--- config.mk ---
export PLATFORM = ihp-sg13g2
export DESIGN_NAME = macro_fifo32_incr
export DESIGN_NICKNAME = d
export VERILOG_FILES = /design/src/rtl/macro_rom_incr5.sv /design/src/rtl/macro_fifo32_incr.sv
export SDC_FILE = /design/constraint.sdc
export NUM_CORES = 2
export LEC_CHECK = 0
export BUFFER_PORTS_ARGS = -buffer_cell sg13g2_buf_2
export CORE_UTILIZATION = 45
export DETAILED_ROUTE_END_ITERATION = 10
export GPL_TIMING_DRIVEN = 0
export PLACE_DENSITY_LB_ADDON = 0.2
export SLEW_MARGIN = 20
export SYNTH_ARGS = -nofsm -noshare
export SYNTH_HDL_FRONTEND = slang
export SYNTH_SLANG_ARGS = --single-unit
--- constraint.sdc ---
create_clock -name clk -period 2.1 [get_ports clk]
set_input_delay 0 -clock clk [delete_from_list [all_inputs] [get_ports clk]]
set_output_delay 0 -clock clk [all_outputs]
set_load 0.01 [all_outputs]
--- src/rtl/macro_rom_incr5.sv ---
// -----------------------------------------------------------------------------
// macro_rom_incr5
//   5-bit unsigned increment implemented as a 32-entry lookup ROM. Used to
//   advance the read and write pointers of macro_fifo32_incr. The carry-out
//   marks the 31 -> 0 rollover so the caller can toggle its wrap bit.
//
// Ports
//   d  input  [4:0]  current pointer value
//   q  output [4:0]  d + 1 mod 32
//   c  output        1 only when d == 31 (rollover)
// -----------------------------------------------------------------------------
module macro_rom_incr5 (
    input  logic [4:0] d,
    output logic [4:0] q,
    output logic       c
);

    always_comb begin
        // NOTE: every output of a combinational block gets a default first so
        // that no path through the case can leave it unassigned (no latch).
        q = 5'd0;
        c = 1'b0;
        case (d)
            5'd0:  q = 5'd1;
            5'd1:  q = 5'd2;
            5'd2:  q = 5'd3;
            5'd3:  q = 5'd4;
            5'd4:  q = 5'd5;
            5'd5:  q = 5'd6;
            5'd6:  q = 5'd7;
            5'd7:  q = 5'd8;
            5'd8:  q = 5'd9;
            5'd9:  q = 5'd10;
            5'd10: q = 5'd11;
            5'd11: q = 5'd12;
            5'd12: q = 5'd13;
            5'd13: q = 5'd14;
            5'd14: q = 5'd15;
            5'd15: q = 5'd16;
            5'd16: q = 5'd17;
            5'd17: q = 5'd18;
            5'd18: q = 5'd19;
            5'd19: q = 5'd20;
            5'd20: q = 5'd21;
            5'd21: q = 5'd22;
            5'd22: q = 5'd23;
            5'd23: q = 5'd24;
            5'd24: q = 5'd25;
            5'd25: q = 5'd26;
            5'd26: q = 5'd27;
            5'd27: q = 5'd28;
            5'd28: q = 5'd29;
            5'd29: q = 5'd30;
            5'd30: q = 5'd31;
            5'd31: begin
                q = 5'd0;
                c = 1'b1;
            end
            default: begin
                q = 5'd0;
                c = 1'b0;
            end
        endcase
    end

endmodule

--- src/rtl/macro_fifo32_incr.sv ---
// -----------------------------------------------------------------------------
// macro_fifo32_incr
//   32-entry synchronous FIFO with first-word fall-through output and
//   valid/ready handshakes on both sides. Pointers are {wrap, ptr[4:0]}; the
//   5-bit part advances through macro_rom_incr5 and its carry toggles wrap.
//   Equal pointers with equal wrap bits mean empty, with differing wrap bits
//   mean full.
//
// Ports
//   clk      input                    rising-edge clock
//   resetn   input                    asynchronous active-low reset
//   flush    input                    synchronous flush, empties the FIFO
//   s_valid  input                    write side: data offered
//   s_ready  output                   write side: FIFO can accept (!full)
//   s_data   input  [DATA_WIDTH-1:0]  write side: entry to store
//   m_valid  output                   read side: head entry valid (!empty)
//   m_ready  input                    read side: consumer takes head entry
//   m_data   output [DATA_WIDTH-1:0]  read side: head entry (combinational)
//   count    output [5:0]             occupancy, 0..32
// -----------------------------------------------------------------------------
module macro_fifo32_incr #(
    parameter int DATA_WIDTH = 64
) (
    input  logic                  clk,
    input  logic                  resetn,
    input  logic                  flush,
    input  logic                  s_valid,
    output logic                  s_ready,
    input  logic [DATA_WIDTH-1:0] s_data,
    output logic                  m_valid,
    input  logic                  m_ready,
    output logic [DATA_WIDTH-1:0] m_data,
    output logic [5:0]            count
);

    localparam int DEPTH = 32;
    localparam int PTR_W = 5;

    logic [PTR_W-1:0] wptr_q, wptr_d, wptr_inc;
    logic [PTR_W-1:0] rptr_q, rptr_d, rptr_inc;
    logic             wwrap_q, wwrap_d, wptr_carry;
    logic             rwrap_q, rwrap_d, rptr_carry;
    logic [PTR_W:0]   count_q, count_d;

    logic [DATA_WIDTH-1:0] mem [DEPTH];

    logic empty, full, push, pop;

    macro_rom_incr5 u_wptr_incr (
        .d (wptr_q),
        .q (wptr_inc),
        .c (wptr_carry)
    );

    macro_rom_incr5 u_rptr_incr (
        .d (rptr_q),
        .q (rptr_inc),
        .c (rptr_carry)
    );

    // Handshake flags depend only on registered pointer state.
    assign empty   = (rptr_q == wptr_q) && (rwrap_q == wwrap_q);
    assign full    = (rptr_q == wptr_q) && (rwrap_q != wwrap_q);
    assign s_ready = !full;
    assign m_valid = !empty;
    assign push    = s_valid && s_ready;
    assign pop     = m_valid && m_ready;

    assign m_data = mem[rptr_q];
    assign count  = count_q;

    always_comb begin
        wptr_d  = wptr_q;
        wwrap_d = wwrap_q;
        rptr_d  = rptr_q;
        rwrap_d = rwrap_q;
        count_d = count_q;

        if (flush) begin
            // A flush wins over any handshake in the same cycle.
            wptr_d  = '0;
            wwrap_d = 1'b0;
            rptr_d  = '0;
            rwrap_d = 1'b0;
            count_d = '0;
        end else begin
            if (push) begin
                wptr_d  = wptr_inc;
                wwrap_d = wwrap_q ^ wptr_carry;
            end
            if (pop) begin
                rptr_d  = rptr_inc;
                rwrap_d = rwrap_q ^ rptr_carry;
            end
            case ({push, pop})
                2'b10:   count_d = count_q + 1'b1;
                2'b01:   count_d = count_q - 1'b1;
                default: count_d = count_q;
            endcase
        end
    end

    // NOTE: state registers use non-blocking assignments so every flop samples
    // the pre-edge values regardless of block evaluation order.
    always_ff @(posedge clk or negedge resetn) begin
        if (!resetn) begin
            wptr_q  <= '0;
            wwrap_q <= 1'b0;
            rptr_q  <= '0;
            rwrap_q <= 1'b0;
            count_q <= '0;
        end else begin
            wptr_q  <= wptr_d;
            wwrap_q <= wwrap_d;
            rptr_q  <= rptr_d;
            rwrap_q <= rwrap_d;
            count_q <= count_d;
        end
    end

    // NOTE: the storage array has no reset; contents are only observable once
    // written, and leaving reset off lets it map onto distributed RAM.
    always_ff @(posedge clk) begin
        if (push && !flush) begin
            mem[wptr_q] <= s_data;
        end
    end

endmodule

--- ihp-sg13g2_excerpts/config.mk ---
# Excerpt of ihp-sg13g2/config.mk
# A value set with ?= is a default, which the design's own settings replace.
export DONT_USE_CELLS += \
sg13g2_lgcp_1 \
sg13g2_sighold \
sg13g2_slgcp_1 \
sg13g2_dfrbp_2
export IO_PLACER_V ?= Metal2
export IO_PLACER_H ?= Metal3
export CORE_MARGIN ?= 17.5
export PLACE_DENSITY ?= 0.65
export MIN_ROUTING_LAYER    ?= Metal2
export MAX_ROUTING_LAYER    ?= Metal5
--- ihp-sg13g2_excerpts/tech.lef ---
# Excerpt of ihp-sg13g2/lef/sg13g2_tech.lef
LAYER Metal2
  TYPE ROUTING ;
  DIRECTION VERTICAL ;
  PITCH 0.48 ;
  WIDTH 0.20 ;
END Metal2
LAYER Metal3
  TYPE ROUTING ;
  DIRECTION HORIZONTAL ;
  PITCH 0.42 ;
  WIDTH 0.20 ;
END Metal3
LAYER Metal4
  TYPE ROUTING ;
  DIRECTION VERTICAL ;
  PITCH 0.48 ;
  WIDTH 0.20 ;
END Metal4
LAYER Metal5
  TYPE ROUTING ;
  DIRECTION HORIZONTAL ;
  PITCH 0.42 ;
  WIDTH 0.20 ;
END Metal5
# Excerpt of ihp-sg13g2/lef/sg13g2_stdcell.lef
SITE CoreSite
  CLASS CORE ;
  SIZE 0.48 BY 3.78 ;
END CoreSite
--- ihp-sg13g2_excerpts/setRC.tcl ---
# Excerpt of ihp-sg13g2/setRC.tcl
# Resistance in kohm and capacitance in pF, per um of wire. Final timing uses extracted values instead.
set_layer_rc -layer Metal2 -resistance 2.53519E-03 -capacitance 1.69121E-04
set_layer_rc -layer Metal3 -resistance 1.54329E-03 -capacitance 1.82832E-04
set_layer_rc -layer Metal4 -resistance 6.31424E-04 -capacitance 1.66454E-04
set_layer_rc -layer Metal5 -resistance 6.84051E-04 -capacitance 8.57431E-05
set_wire_rc -signal -resistance 2.07259E-03 -capacitance 1.73072E-04
set_wire_rc -clock -resistance 2.48603E-03 -capacitance 1.44812E-04
--- ihp-sg13g2_excerpts/cells.lib ---
/* Excerpt of the cell library that the flow read, with its values unchanged. Cells: for some kinds
   of gate, the type with the most total area after synthesis. Some cells of the worst setup path
   after synthesis are included. Some of that path's arcs have their delay table, with only the
   index points near the path's slews and loads. Where several tables fit an arc's edges, the
   slowest sets its delay; tables that set no delay on this path are left out. Other cells,
   attributes and tables are omitted. */
/* ihp-sg13g2/lib/sg13g2_stdcell_typ_1p20V_25C.lib */
library (sg13g2_stdcell_typ_1p20V_25C) {
  delay_model : table_lookup;
  capacitive_load_unit (1,pf);
  leakage_power_unit : "1pW";
  time_unit : "1ns";
  voltage_unit : "1V";
  input_threshold_pct_fall : 50;
  input_threshold_pct_rise : 50;
  nom_temperature : 25;
  nom_voltage : 1.2;
  output_threshold_pct_fall : 50;
  output_threshold_pct_rise : 50;
  slew_lower_threshold_pct_fall : 20;
  slew_lower_threshold_pct_rise : 20;
  slew_upper_threshold_pct_fall : 80;
  slew_upper_threshold_pct_rise : 80;
  operating_conditions (sg13g2_stdcell_typ_1p20V_25C) {
    process : 1;
    temperature : 25;
    voltage : 1.2;
  }
  lu_table_template (TIMING_DELAY_7x7ds1) {
    variable_1 : input_net_transition;
    variable_2 : total_output_net_capacitance;
  }
  cell (sg13g2_buf_16) {
    area : 45.36;
    cell_leakage_power : 1385.39;
    pin (X) {
      direction : "output";
      function : "A";
    }
    pin (A) {
      direction : "input";
      capacitance : 0.0170499;
      rise_capacitance : 0.0173358;
      fall_capacitance : 0.016764;
    }
  }
  cell (sg13g2_buf_8) {
    area : 23.5872;
    pin (X) {
      direction : "output";
      function : "A";
      timing () {
        related_pin : "A";
        timing_sense : positive_unate;
        timing_type : combinational;
        cell_rise (TIMING_DELAY_7x7ds1) {
          index_1 ("0.0186, 0.0966, 0.174, 0.3294");
          index_2 ("0.001, 0.1872");
          values ( \
            "0.0558704, 0.128711", \
            "0.0936785, 0.167695", \
            "0.118276, 0.194256", \
            "0.153844, 0.234287" \
          );
        }
      }
    }
    pin (A) {
      direction : "input";
      capacitance : 0.00856578;
      rise_capacitance : 0.00870885;
      fall_capacitance : 0.00842272;
    }
  }
  cell (sg13g2_dfrbpq_1) {
    area : 48.9888;
    cell_leakage_power : 510.516;
    pin (Q) {
      direction : "output";
      function : "IQ";
      timing () {
        related_pin : "CLK";
        timing_sense : non_unate;
        timing_type : rising_edge;
        cell_rise (TIMING_DELAY_7x7ds1) {
          index_1 ("0.0186, 0.0966, 0.174");
          index_2 ("0.001, 0.0234");
          values ( \
            "0.156312, 0.221556", \
            "0.193883, 0.259702", \
            "0.219552, 0.28525" \
          );
        }
      }
    }
    pin (CLK) {
      direction : "input";
      capacitance : 0.00276968;
      rise_capacitance : 0.00296935;
      fall_capacitance : 0.00253673;
    }
    pin (D) {
      direction : "input";
      capacitance : 0.00141962;
      rise_capacitance : 0.00140953;
      fall_capacitance : 0.00142972;
    }
    pin (RESET_B) {
      direction : "input";
      capacitance : 0.00508666;
      rise_capacitance : 0.00509659;
      fall_capacitance : 0.00507838;
    }
    ff (IQ,IQN) {
      clear : "RESET_B'";
      clocked_on : "CLK";
      next_state : "D";
    }
  }
  cell (sg13g2_mux2_1) {
    area : 18.144;
    cell_leakage_power : 246.339;
    pin (X) {
      direction : "output";
      function : "(!S*A0)+(S*A1)";
    }
    pin (A0) {
      direction : "input";
      capacitance : 0.00278055;
      rise_capacitance : 0.00282301;
      fall_capacitance : 0.00273808;
    }
    pin (A1) {
      direction : "input";
      capacitance : 0.00288461;
      rise_capacitance : 0.0029269;
      fall_capacitance : 0.00284232;
    }
    pin (S) {
      direction : "input";
      capacitance : 0.00505031;
      rise_capacitance : 0.00509659;
      fall_capacitance : 0.00500403;
    }
  }
  cell (sg13g2_or3_1) {
    area : 12.7008;
    pin (X) {
      direction : "output";
      function : "(A+B+C)";
      timing () {
        related_pin : "A";
        timing_sense : positive_unate;
        timing_type : combinational;
        cell_rise (TIMING_DELAY_7x7ds1) {
          index_1 ("0.0186, 0.0966");
          index_2 ("0.001, 0.0234");
          values ( \
            "0.0645564, 0.132197", \
            "0.105442, 0.173477" \
          );
        }
      }
    }
    pin (A) {
      direction : "input";
      capacitance : 0.00259423;
      rise_capacitance : 0.00260481;
      fall_capacitance : 0.00258366;
    }
    pin (B) {
      direction : "input";
      capacitance : 0.00252763;
      rise_capacitance : 0.00256438;
      fall_capacitance : 0.00249088;
    }
    pin (C) {
      direction : "input";
      capacitance : 0.00240308;
      rise_capacitance : 0.00249939;
      fall_capacitance : 0.00230678;
    }
  }
  cell (sg13g2_xnor2_1) {
    area : 14.5152;
    pin (Y) {
      direction : "output";
      function : "!(A^B)";
      timing () {
        related_pin : "B";
        timing_sense : positive_unate;
        timing_type : combinational;
        when : "A";
        cell_rise (TIMING_DELAY_7x7ds1) {
          index_1 ("0.0186, 0.0966, 0.174");
          index_2 ("0.001, 0.0234");
          values ( \
            "0.0680719, 0.134896", \
            "0.100331, 0.168662", \
            "0.121679, 0.190904" \
          );
        }
      }
    }
    pin (A) {
      direction : "input";
      capacitance : 0.00562179;
      rise_capacitance : 0.00565498;
      fall_capacitance : 0.0055886;
    }
    pin (B) {
      direction : "input";
      capacitance : 0.00508831;
      rise_capacitance : 0.00510961;
      fall_capacitance : 0.00506701;
    }
  }
}
* Use of the excerpt's cells after synthesis
** Cells by type
- dfrbpq_1 :: count 2066, total area 101210.9 um^2
- mux2_1 :: count 2120, total area 38465.3 um^2
- buf_16 :: count 109, total area 4944.2 um^2
- buf_8 :: count 123, total area 2901.2 um^2
- or3_1 :: count 22, total area 279.4 um^2
- xnor2_1 :: count 8, total area 116.1 um^2
- other types (28) :: count 1249, total area 29514.8 um^2
- all cells :: count 5697, total area 177432.0 um^2

* Worst setup path after synthesis, arc by arc
No wires, ideal clock.
** Launch
- Kind :: flip-flop to flip-flop
- Clock arrival at the launching flip-flop :: 0.0000 ns
** Arcs
- dfrbpq_1 :: timing arc CLK to Q, edge in and out rise to rise, input transition 0.0000 ns, load 0.0087 pF, arc delay 0.1698 ns, arrival at the output 0.1698 ns
- buf_8 :: timing arc A to X, edge in and out rise to rise, input transition 0.0467 ns, load 0.0233 pF, arc delay 0.0783 ns, arrival at the output 0.2480 ns
- xnor2_1 :: timing arc B to Y, edge in and out rise to rise, input transition 0.0264 ns, load 0.0057 pF, arc delay 0.0853 ns, arrival at the output 0.3333 ns
- nand3_1 :: timing arc C to Y, edge in and out rise to fall, input transition 0.0779 ns, load 0.0036 pF, arc delay 0.0926 ns, arrival at the output 0.4259 ns
- buf_4 :: timing arc A to X, edge in and out fall to fall, input transition 0.0637 ns, load 0.0213 pF, arc delay 0.0983 ns, arrival at the output 0.5242 ns
- nor3_2 :: timing arc A to Y, edge in and out fall to rise, input transition 0.0325 ns, load 0.0087 pF, arc delay 0.1088 ns, arrival at the output 0.6330 ns
- buf_8 :: timing arc A to X, edge in and out rise to rise, input transition 0.0995 ns, load 0.0765 pF, arc delay 0.1246 ns, arrival at the output 0.7576 ns
- buf_16 :: timing arc A to X, edge in and out rise to rise, input transition 0.0536 ns, load 0.0415 pF, arc delay 0.0809 ns, arrival at the output 0.8386 ns
- or3_1 :: timing arc A to X, edge in and out rise to rise, input transition 0.0258 ns, load 0.0087 pF, arc delay 0.0916 ns, arrival at the output 0.9302 ns
- buf_8 :: timing arc A to X, edge in and out rise to rise, input transition 0.0486 ns, load 0.0260 pF, arc delay 0.0803 ns, arrival at the output 1.0104 ns
- buf_16 :: timing arc A to X, edge in and out rise to rise, input transition 0.0278 ns, load 0.1071 pF, arc delay 0.0814 ns, arrival at the output 1.0919 ns
- buf_16 :: timing arc A to X, edge in and out rise to rise, input transition 0.0406 ns, load 0.0510 pF, arc delay 0.0765 ns, arrival at the output 1.1684 ns
- mux2_1 :: timing arc S to X, edge in and out rise to fall, input transition 0.0275 ns, load 0.0014 pF, arc delay 0.1437 ns, arrival at the output 1.3121 ns
** End of the path
- Arrival :: 1.3121 ns
- Required time :: 1.9778 ns
- Setup slack :: 0.6657 ns

==> results.py <==
metrics = {
    "run_status": {
        "status": "finished, violations left",
        "violations": "max-fanout violations",
    },
    "setup_path": {
        "critPathMaxStageDelay_ns": 0.21,
        "worstSetupStartpointType": "flip-flop",
        "path_delay_family": "buffers and inverters",
        "crit_chain": "buf_8, xnor2_1, nand3_1, buf_4, nor3_2, buf_8, buf_1, or3_1, buf_2, buf_8, buf_8, buf_8, buf_2, mux2_1",
        "rrSetupSlack_ns": 0.03,
        "worstPathRequired_ns": 2.43,
        "critical_path_class": "reg -> reg",
        "r2r-start": "rptr_q[1]$_DFFE_PN0P_",
        "critical_path_buf_inv_count": 9,
        "crit_fanout": 8,
        "worstPathArrival_ns": 2.40,
        "cp_common_cell": "buf_8",
        "end_kind": "flip-flop",
        "slowest_stage": "mux2_1",
        "ff2ff_path_depth": 14,
        "timing.rr.end": "mem[29][51]$_DFFE_PP_",
    },
    "power": {
        "p_leak_nw": 12500,
        "peakVddDrop_v": 0.0121,
        "power_density_mw_per_mm2": 469,
        "finalPower_mw": 105,
    },
    "global_route": {
        "antenna_found_initial": 6,
        "grt_overflow": 0,
        "grt_pass1_vias": 60300,
        "grt_pass1_wl_um": 585000,
        "grt_max_degree": 17,
        "grt_use_total_pct": 12.2,
    },
    "placed_design": {
        "dp_slack_ns": -1.24,
        "dp.cells": 8382,
        "port_buffers": 73,
        "dpl.hpwl_um": 334000,
        "place_congestion": 0.463,
    },
    "synthesis": {
        "synth_xor_area_share_pct": 0.0900,
        "ys_seq_area_share_pct": 57.0,
        "yosys-top-cells-area": "dfrbpq_1 57%, mux2_1 22%, mux4_1 14%",
        "post-synth-top-area-fraction_pct": 57.0,
        "syn-cell-area_mm2": 0.177,
        "synth_cell_types": 34,
        "synth_seq_cells": 2066,
        "synth-warning-count": 1,
        "synth_comb_area_leader": "multiplexers",
        "syn-instance-count": 5697,
        "avgSynthCellArea_um2": 31.1,
        "synth-main-ff-cell": "dfrbpq_1",
        "synth-simple-area-share_pct": 0.669,
        "synth_mux_area_share_pct": 35.4,
        "synth_largest_area_cell": "dfrbpq_1",
        "synth_compound_area_share_pct": 0.202,
    },
    "min_path": {
        "worstHoldStart": "flush",
        "min_to": "mem[31][9]$_DFFE_PP_",
        "whs_path_depth": 6,
        "hold_class": "in -> reg",
    },
    "sta": {
        "rsz0062_at_grt": "yes",
        "tightest_slew_ns": 0.404,
        "hold_slack_ns": 0.163,
        "finalCritPeriodShare_pct": 98.6,
        "fin_tns_setup_ns": 0,
        "max_slew_margin_pct": 83.9,
        "fin_ws_ns": 0.0285,
        "hold_viol": 0,
        "clock_skew_ns": 0.0190,
        "slew_viol_final": 0,
        "fmax_mhz": 483,
        "fin_crit_ns": 2.07,
        "drv_fanout": 1,
        "finalSetupViolCount": 0,
    },
    "cells_and_area": {
        "drive_above_1_share_pct": 14.0,
        "multi_input_area_mm2": 0.0646,
        "areaGrowthSynthToFinish_pct": 25.8,
        "final_cells": 8918,
        "final-seq-area_mm2": 0.101,
        "final_common_cell": "mux2_1",
        "nNetsFinal": 8977,
        "mostFrequentLayoutCells": "2089 x mux2_1, 2064 x dfrbpq_1, 2048 x tiehi, 640 x mux4_1, 600 x buf_1",
        "fillers": 18300,
    },
    "clock_network": {
        "cts.sinks": 2066,
        "clockBufferDepth": 4,
        "clk_pin_slew_ns": 0.02,
        "htreeDepth": 6,
        "clock-root-buffer": "buf_16",
        "cts_tree": "built",
        "clock_latency_ns": 0.46,
        "cts_made_buffers": 340,
    },
    "die": {
        "die_x_um": 663,
        "die_h_um": 663,
        "ioPinCount": 141,
        "n_tap_cell": 0,
        "row_count": 165,
        "start_util_pct": 45.3,
        "dieArea_mm2": 0.439,
        "core_area_mm2": 0.391,
    },
    "drt": {
        "vias": 55800,
        "ant_nets": 0,
        "firstDrtPassIters": 5,
        "wirelength_um": 428000,
        "routedWlPerCell_um": 47.9,
        "drc": 0,
        "drt-initial-drc-count": 3115,
        "viasPerCell": 6.25,
    },
    "run": {
        "drv_cap": 0,
    },
}
## Yosys cell counts (9+ instances only)
| cell | number |
|---|---|
| nand2_1 | 11 |
| dfrbpq_1 | 2066 |
| mux4_1 | 640 |
| nor2_1 | 18 |
| mux2_1 | 2120 |
| buf_1 | 349 |
| o21ai_1 | 9 |
| buf_8 | 123 |
| buf_16 | 109 |
| buf_4 | 22 |
| or3_1 | 22 |
| a21oi_1 | 17 |
| buf_2 | 99 |
## sequential cells by signal, summed over array words and instances, names as in the netlist
signal and flops:
wwrap_q 1, rptr_q 5, wptr_q 5, count 6, mem 2048, rwrap_q 1
## where the power goes
| group | internal [mW] | switching, mW |
|---|---|---|
| combinational | 7.09 | 4.89 |
| sequential | 55.4 | 0.558 |
| clock | 24.3 | 12.5 |
| total | 86.7 | 18.0 |
## worst max path at each step
| stage | cells past startpoint | start | slack [ns] | endpoint |
|---|---|---|---|---|
| 3_5_place_dp | 15 | rptr_q[1]$_DFFE_PN0P_ | -1.24 | mem[24][62]$_DFFE_PP_ |
| 3_3_place_gp | 7 | rptr_q[2]$_DFFE_PN0P_ | -0.50 | m_data[63] |
| 5_1_grt | 8 | rptr_q[0]$_DFFE_PN0P_ | -0.24 | m_data[48] |
| 4_1_cts | 8 | rptr_q[0]$_DFFE_PN0P_ | -0.19 | m_data[27] |
| 6_report | 14 | rptr_q[1]$_DFFE_PN0P_ | 0.03 | mem[29][51]$_DFFE_PP_ |
| 2_1_floorplan | 12 | wptr_q[3]$_DFFE_PN0P_ | 0.67 | mem[9][13]$_DFFE_PP_ |
## metrics by stage
step | util (%) | cell area, µm²
3_5_place_dp | 50.4 | 197000
5_1_grt | 57.1 | 223000
6_report | 57.1 | 223000
2_1_floorplan | - | 192000
4_1_cts | 55.9 | 219000
3_3_place_gp | 49.3 | 193000
## metal layers
metal   global-route usage (%)  routed length (µm)
Metal2                    28.3              221000
Metal3                    20.7              198000
Metal4                   0.329                8680
Metal5                       0                 247
## final cells by class
cell class	instances	area share (%)
buffer	701	6.20
tie	2048	6.66
sequential	2066	45.3
inverter	9	0.0276
antenna	2	0.00488
timing repair buffer	823	5.72
multi-input combinational	2919	28.9
clock buffer	350	7.11
## tightest hold or removal path, delay by kind of cell
family,cells,cell delay (ns)
buf+inv,3,0.31
mux,1,0.10
simple gates,2,0.15
## kinds of logic (layout without fill, tap and decap cells)
kind of cell / after synthesis / count (layout)
and+or+nand+nor: 113 / 113
other: 1 / 2050
DFF: 2066 / 2066
AOI/OAI and AO/OA: 35 / 35
buffers and inverters: 711 / 1883
muxes: 2760 / 2760
xor gates and xnor gates: 11 / 11
## repair_timing
item / in CTS / in global routing
pin swaps: 5 / 15
gates cloned: 0 / 0
hold buffers: 70 / 0
endpoints found under the hold margin: 1253 / 0
setup buffers: 19 / 100
resized for setup: 815 / 403
endpoints found under the setup margin: 1672 / 1188
Note: power is estimated with default switching activity, not from simulation.
